[src/rtl/reg_file_2r1w.sv]
`default_nettype none
// ============================================================================
// Module   : reg_file_2r1w
// Brief    : DEPTH x DATA_W register file, two registered read ports, one
//            byte-enabled write port with same-cycle write-to-read bypass.
//            Optional macro REG_FILE_ZERO_REG_EN hardwires register 0 to zero.
// Revision : 1.0 - initial release
// ============================================================================
module reg_file_2r1w #(
  parameter int DATA_W = 32,
  parameter int ADDR_W = 3
) (
  input  logic                  clk,
  input  logic                  reset_n,

  input  logic                  wr_en,
  input  logic [ADDR_W-1:0]     wr_addr,
  input  logic [DATA_W/8-1:0]   wr_be,
  input  logic [DATA_W-1:0]     wr_data,

  input  logic                  rd0_en,
  input  logic [ADDR_W-1:0]     rd0_addr,
  output logic [DATA_W-1:0]     rd0_data,
  output logic                  rd0_valid,

  input  logic                  rd1_en,
  input  logic [ADDR_W-1:0]     rd1_addr,
  output logic [DATA_W-1:0]     rd1_data,
  output logic                  rd1_valid
);

  localparam int c_DEPTH  = 2**ADDR_W;
  localparam int c_BYTES  = DATA_W / 8;
  localparam int c_NPORTS = 2;

`ifdef REG_FILE_ZERO_REG_EN
  localparam bit c_ZERO_REG = 1'b1;
`else
  localparam bit c_ZERO_REG = 1'b0;
`endif

  logic [DATA_W-1:0]                r_mem [c_DEPTH];
  logic [DATA_W-1:0]                w_wr_old;
  logic [DATA_W-1:0]                w_wr_merged;
  logic                             w_wr_allow;
  logic [c_NPORTS-1:0]              w_rd_en;
  logic [c_NPORTS-1:0][ADDR_W-1:0]  w_rd_addr;

  assign w_rd_en   = {rd1_en, rd0_en};
  assign w_rd_addr = {rd1_addr, rd0_addr};

  // Merged word is shared by the storage update and both bypass paths, so a
  // bypassed read is bit-identical to what the register will hold afterwards.
  assign w_wr_old   = r_mem[wr_addr];
  assign w_wr_allow = wr_en && !(c_ZERO_REG && (wr_addr == '0));

  generate
    for (genvar gi = 0; gi < c_BYTES; gi++) begin : g_byte
      assign w_wr_merged[8*gi +: 8] = wr_be[gi] ? wr_data[8*gi +: 8]
                                                : w_wr_old[8*gi +: 8];
    end
  endgenerate

  always_ff @(posedge clk) begin
    if (!reset_n) begin
      for (int i = 0; i < c_DEPTH; i++) begin
        r_mem[i] <= '0;
      end
    end else if (w_wr_allow) begin
      r_mem[wr_addr] <= w_wr_merged;
    end
  end

  generate
    for (genvar gp = 0; gp < c_NPORTS; gp++) begin : g_port
      logic [DATA_W-1:0] w_value;
      logic [DATA_W-1:0] r_data;
      logic              r_valid;

      always_comb begin
        w_value = r_mem[w_rd_addr[gp]];
        if (wr_en && (wr_addr == w_rd_addr[gp])) begin
          w_value = w_wr_merged;
        end
        if (c_ZERO_REG && (w_rd_addr[gp] == '0)) begin
          w_value = '0;
        end
      end

      // Data holds when no read is requested; only valid drops.
      always_ff @(posedge clk) begin
        if (!reset_n) begin
          r_data  <= '0;
          r_valid <= 1'b0;
        end else begin
          r_valid <= w_rd_en[gp];
          if (w_rd_en[gp]) begin
            r_data <= w_value;
          end
        end
      end
    end
  endgenerate

  assign rd0_data  = g_port[0].r_data;
  assign rd0_valid = g_port[0].r_valid;
  assign rd1_data  = g_port[1].r_data;
  assign rd1_valid = g_port[1].r_valid;

endmodule
`default_nettype wire
[config.mk]
export PLATFORM = asap7
export DESIGN_NAME = reg_file_2r1w
export DESIGN_NICKNAME = d
export VERILOG_FILES = /design/src/rtl/reg_file_2r1w.sv
export SDC_FILE = /design/constraint.sdc
export NUM_CORES = 1
export LEC_CHECK = 0
export ABC_AREA = 0
export BUFFER_PORTS_ARGS = -buffer_cell BUFx4_ASAP7_75t_R
export CAP_MARGIN = 10
export CORE_MARGIN = 1.5
export CORE_UTILIZATION = 56
export CORNER = TC
export DETAILED_ROUTE_END_ITERATION = 10
export HOLD_SLACK_MARGIN = 10.0
export PLACE_DENSITY = 0.85
export SETUP_SLACK_MARGIN = 15.0
export SLEW_MARGIN = 20
export SYNTH_ARGS = -nofsm -noshare
export SYNTH_HDL_FRONTEND = slang
export SYNTH_SLANG_ARGS = --single-unit
[constraint.sdc]
# times in ps, capacitances in fF
create_clock -name clk -period 225 [get_ports clk]
set_input_delay 11.25 -clock clk [delete_from_list [all_inputs] [get_ports clk]]
set_output_delay 11.25 -clock clk [all_outputs]
set_load 5 [all_outputs]
==> impl_metrics.yaml, run 1 <==
sta:
  skew_ps: 9.86
  setup_viol: 74
  slew_violations: 0
  hold_viol: 0
  rsz0062_at_grt: "yes"
  finalSetupTns_ps: -498
  fin_ws_ps: -22.0
  clock.fmax_ghz: 4.05
  worst_pin_slew_ps: 162
  slew-limit-headroom_pct: 49.5
  finalCriticalPeriod_ps: 247
  finalCritPeriodShare_pct: 110
placed_design:
  dp.cells: 3000
  gp_congestion: 0.659
  dp_hpwl_um: 6620
  pre_cts_ws_ps: -48.7
  portBuffers: 115
grt:
  track_usage_pct: 16.4
  grt_max_degree: 84
  grt_pass1_vias: 24200
  grt_overflow: 0
  grt_first_pass_wirelength_um: 13900
synth:
  synth.top_cell.area_share_pct: 31.5
  syn_inst: 2623
  syn_area_um2: 298
  synth_comb_area_leader: "compound AO/OA/AOI/OAI gates"
  synth_simple_gate_area_share_pct: 23.8
  synth_compound_area_share_pct: 32.1
  synthXorXnorAreaFrac_pct: 0.333
  synth.avg_cell_area_um2: 0.114
  yosys_register_bits: 322
  synth_area_leaders: "DFFHQNx1, AO21x1, OA211x2"
  syn-num-nets: 2673
  synth.most_common_cell: "AO21x1"
  ys_warn_count: 1
  synthArstFlopShare_pct: 0
  ys_top_cells_by_count: "AO21x1, INVx1, DFFHQNx1"
  synth_adder_area_share_pct: 0
  yosysSeqAreaShare_pct: 31.5
  yosys.cell_types.count: 32
  synth_flop_cell: "DFFHQNx1"
  yosys.area.top_type: "DFFHQNx1"
clock_tree:
  cts.sinks: 322
  cts_max_path_buffers: 3
  clk_latency_ps: 92
  cts_made_buffers: 19
  htree_levels: 1
  cts_tree: "built"
  root_buffer: "BUFx8"
  clk_pin_slew_worst_paths_ps: 21
run_status:
  violations: "setup timing"
  status: "finished, violations left"
power:
  p_total_mw: 4.05
  p_per_area_nw_per_um2: 11500
  leakagePower_nw: 378
  ir_drop_mv: 5.79
worst_setup_path:
  cp-start-kind: "register"
  arrival_ps: 327
  worstSetupPathType: "reg -> reg"
  cp.required_ps: 305
  cp_max_fo: 4
  endpoint_kind: "register"
drt:
  wl_m3_um: 4570
  drt_pass1_iterations: 6
  wl_per_cell_um: 3.08
  ant_nets: 0
  wl_m4_um: 2050
  drt-initial-drc-count: 988
  route.detailed.drc: 0
  drt-total-wl_um: 9650
  vias: 28000
  drt-m2-wl_um: 2550
  drt-vias-per-instance: 8.93
finish:
  layout-drive-gt1-share_pct: 39.4
  fin_cells: 3133
  antenna_cells: 0
  fin_nets: 3003
  synthToLayoutAreaGrowth_pct: 18.0
die:
  die_y_um: 26.1
  initial_core_util_pct: 56.3
  die_area_um2: 680
  pin_count: 116
  core_um2: 529
  row_count: 85
  die_w_um: 26.1
worst_hold_path:
  hold_path.class: "in -> reg"
job:
  max-cap-violations: 0
-- placed cells by master (no fill, tap or decap), drive strengths merged --
cell type,instances
OR3,12
AND5,2
AND3,275
NOR2,81
NAND2,267
BUF,589
AO32,7
DFFHQN,322
INV,348
AO222,13
OR2,15
NOR3,1
OR5,13
OR4,39
XNOR2,6
NAND3,2
AND2,83
OA22,19
AO221,43
AO21,422
OA31,13
OA211,276
OA21,115
-- kinds of logic (layout without fill, tap and decap cells) --
kind of cell | Yosys count | count (layout)
buffers and inverters | 597 | 937
AO/OA/AOI/OAI | 908 | 908
AND/OR/NAND/NOR | 790 | 790
XOR/XNOR | 6 | 6
flip-flops | 322 | 322
-- sequential cells by signal, indices dropped and copies added (netlist names) --
signal / flops
r_mem: 256
rd0_data: 32
rd0_valid: 1
rd1_data: 32
rd1_valid: 1
-- critical path, stage by stage (launching register included) --
cell and delay [ps]:
DFFHQNx1 59, NOR2x1 13, AO21x1 25, AO222x2 42, OA22x2 32, AO221x1 30, OA211x2 35
-- per-layer routing --
| layer | GRT usage, % | part of all wire [%] | up-vias |
|---|---|---|---|
| M1 | - | - | 9705 |
| M7 | 0.182 | 0.12 | - |
| M2 | 36.2 | 26 | 14300 |
| M5 | 4.59 | 4.9 | 19 |
| M6 | 0.00917 | 0.10 | 8 |
| M4 | 5.00 | 21 | 466 |
| M3 | 33.8 | 47 | 3482 |
-- power by group --
group	total [mW]	switching [mW]	internal, mW
Sequential	1.79	0.0269	1.77
Combinational	0.945	0.496	0.449
Clock	1.31	0.609	0.703
Total	4.05	1.13	2.92
-- final timing paths --
check	from	endpoint	slack, ps	cells past startpoint
worst min register to register	rd1_data[16]	rd1_data[16]	77	2
worst max-delay path	r_mem[2][1]	rd0_data[1]	-22	6
worst max register to register	r_mem[2][1]	rd0_data[1]	-22	6
worst min-delay path	wr_data[17]	rd0_data[17]	12	5
-- through the flow --
step	hold slack (ps)	instance area (µm²)	utilization [%]
after floorplan	60.6	305	-
after global placement	61.2	335	63.2
after detailed placement	62.3	335	63.2
after CTS	10.1	350	66.1
after global routing	10.5	352	66.5
final	11.8	352	66.5
-- cell type report --
type	count	area (µm²)
clock buffer	30	7.58
inverter	347	15.5
multi-input combinational	1704	170
clock inverter	1	0.0729
sequential	322	93.9
fill	2386	177
tap	170	4.96
timing repair buffer	559	59.3
-- repair_timing --
action / in CTS / in global routing
setup buffers: 39 / 21
endpoints found under the hold margin: 204 / 2
endpoints found under the setup margin: 301 / 328
resized for setup: 23 / 21
hold buffers: 41 / 2
pin swaps: 248 / 104
(Power assumes the default switching activity.)
==> run 2: changes to the inputs <==
--- a/config.mk
+++ b/config.mk
@@ -9,11 +9,11 @@
 export BUFFER_PORTS_ARGS = -buffer_cell BUFx4_ASAP7_75t_R
 export CAP_MARGIN = 10
 export CORE_MARGIN = 1.5
-export CORE_UTILIZATION = 56
+export CORE_UTILIZATION = 65
 export CORNER = TC
 export DETAILED_ROUTE_END_ITERATION = 10
 export HOLD_SLACK_MARGIN = 10.0
-export PLACE_DENSITY = 0.85
+export PLACE_DENSITY = 0.92
 export SETUP_SLACK_MARGIN = 15.0
 export SLEW_MARGIN = 20
 export SYNTH_ARGS = -nofsm -noshare
==> constraint.sdc (replaced) <==
# times in ps, capacitances in fF
create_clock -name clk -period 316 [get_ports clk]
set_input_delay 15.8 -clock clk [delete_from_list [all_inputs] [get_ports clk]]
set_output_delay 15.8 -clock clk [all_outputs]
set_load 5 [all_outputs]
==> impl_metrics.yaml, run 2 (same netlist as run 1, synthesis figures left out) <==
drt:
  drt-m2-wl_um: 2250
  ant_nets: 0
  drt_pass1_iterations: 5
  vias: 26200
  wl_m4_um: 1950
  drt-total-wl_um: 8860
  wl_m3_um: 4190
  drt-vias-per-instance: 9.26
  wl_per_cell_um: 3.14
  drt-initial-drc-count: 945
  route.detailed.drc: 0
sta:
  skew_ps: 10.4
  setup_viol: 0
  finalCritPeriodShare_pct: 88.1
  finalCriticalPeriod_ps: 278
  worst_pin_slew_ps: 312
  rsz0062_at_grt: "no"
  holdWs_ps: 13.1
  slew_violations: 0
  hold_viol: 0
  finalSetupTns_ps: 0
  clock.fmax_ghz: 3.59
  slew-limit-headroom_pct: 2.52
clock_tree:
  cts.sinks: 322
  clk_latency_ps: 97
  root_buffer: "BUFx8"
  htree_levels: 1
  clk_pin_slew_worst_paths_ps: 18
  cts_made_buffers: 19
  cts_tree: "built"
  cts_max_path_buffers: 3
worst_setup_path:
  cp-start-kind: "register"
  worstSetupPathType: "reg -> reg"
  cp_max_fo: 10
  arrival_ps: 362
  endpoint_kind: "register"
  cp.required_ps: 400
finish:
  final_cell_mix: "AO21x1, INVx1, DFFHQNx1, OA211x2, AND3x1"
  largest-register: "r_mem"
  fillerInstances: 2202
  layout-drive-gt1-share_pct: 31.5
  synthToLayoutAreaGrowth_pct: 5.65
  largest_register_ffs: 256
  mostFrequentLayoutCell: "AO21x1"
  antenna_cells: 0
  fin_nets: 2707
  design_area_um2: 315
  fin_cells: 2824
placed_design:
  portBuffers: 115
  dp.cells: 2736
  dp_hpwl_um: 5420
  place_area_um2: 304
  gp_congestion: 0.619
grt:
  track_usage_pct: 17.1
  grt_first_pass_wirelength_um: 12900
  grt_overflow: 0
  grt_max_degree: 125
  grt_pass1_vias: 23000
die:
  core_um2: 450
  initial_core_util_pct: 66.2
  die_y_um: 24.4
  row_count: 78
  pin_count: 116
  die_w_um: 24.4
  die_area_um2: 596
job:
  max-cap-violations: 0
worst_hold_path:
  hold_path.class: "in -> reg"
run_status:
  status: "completed"
power:
  ir_drop_mv: 5.97
  leakagePower_nw: 309
  p_per_area_nw_per_um2: 8710
==> run 2: final cells by class <==
class                      instances  area (µm²)  share of cell area (%)
clock buffer                      27        6.72                    2.13
clock inverter                     5       0.510                   0.162
inverter                         347        15.3                    4.86
multi-input combinational       1704         168                    53.3
sequential                       322        93.9                    29.8
tap                              156        4.55                    1.44
timing repair buffer             263        26.2                    8.31
==> run 2: per-layer routing <==
layer	track usage, %	part of all wire (%)	vias to the layer above
M6	0	0.19	2
M7	0	0.011	-
M3	35.5	47	3242
M2	37.2	25	13300
M4	6.27	22	496
M1	-	-	9113
M5	4.65	5.0	23
==> run 2: through the flow <==
| step | util (%) | total power, mW | worst slack, ps |
|---|---|---|---|
| floorplan | - | 1.76 | 62.9 |
| global placement | 67.4 | 1.85 | 19.5 |
| detailed placement | 67.4 | 1.86 | 14.6 |
| CTS | 69.9 | 2.72 | 44.0 |
| global route | 69.9 | 2.78 | 36.4 |
| finish | 69.9 | 2.74 | 37.7 |
==> run 2: final timing paths <==
kind	cells past startpoint	slack [ps]	endpoint	start
min	4	13	r_mem[0][6]	wr_data[6]
max	6	38	rd1_data[5]	r_mem[4][5]
min reg2reg	2	76	rd1_data[12]	rd1_data[12]
max reg2reg	6	38	rd1_data[5]	r_mem[4][5]
==> run 2: critical path: stages, from the launching register on <==
cell	delay (ps)
DFFHQNx1	66
NOR2x1	18
AO21x1	24
AO222x2	39
OA22x2	40
AO221x1	39
OA211x2	39
==> run 2: where the power goes <==
part	internal, mW	switching, mW	leakage [nW]
combinational	0.246	0.321	227
clock	0.450	0.448	10.9
sequential	1.26	0.0221	71.2
==> run 2: what timing repair did <==
item	CTS	global route
resized for setup	0	0
hold buffers	52	4
endpoints found under the hold margin	243	7
setup buffers	0	0
setup endpoints to repair	0	0
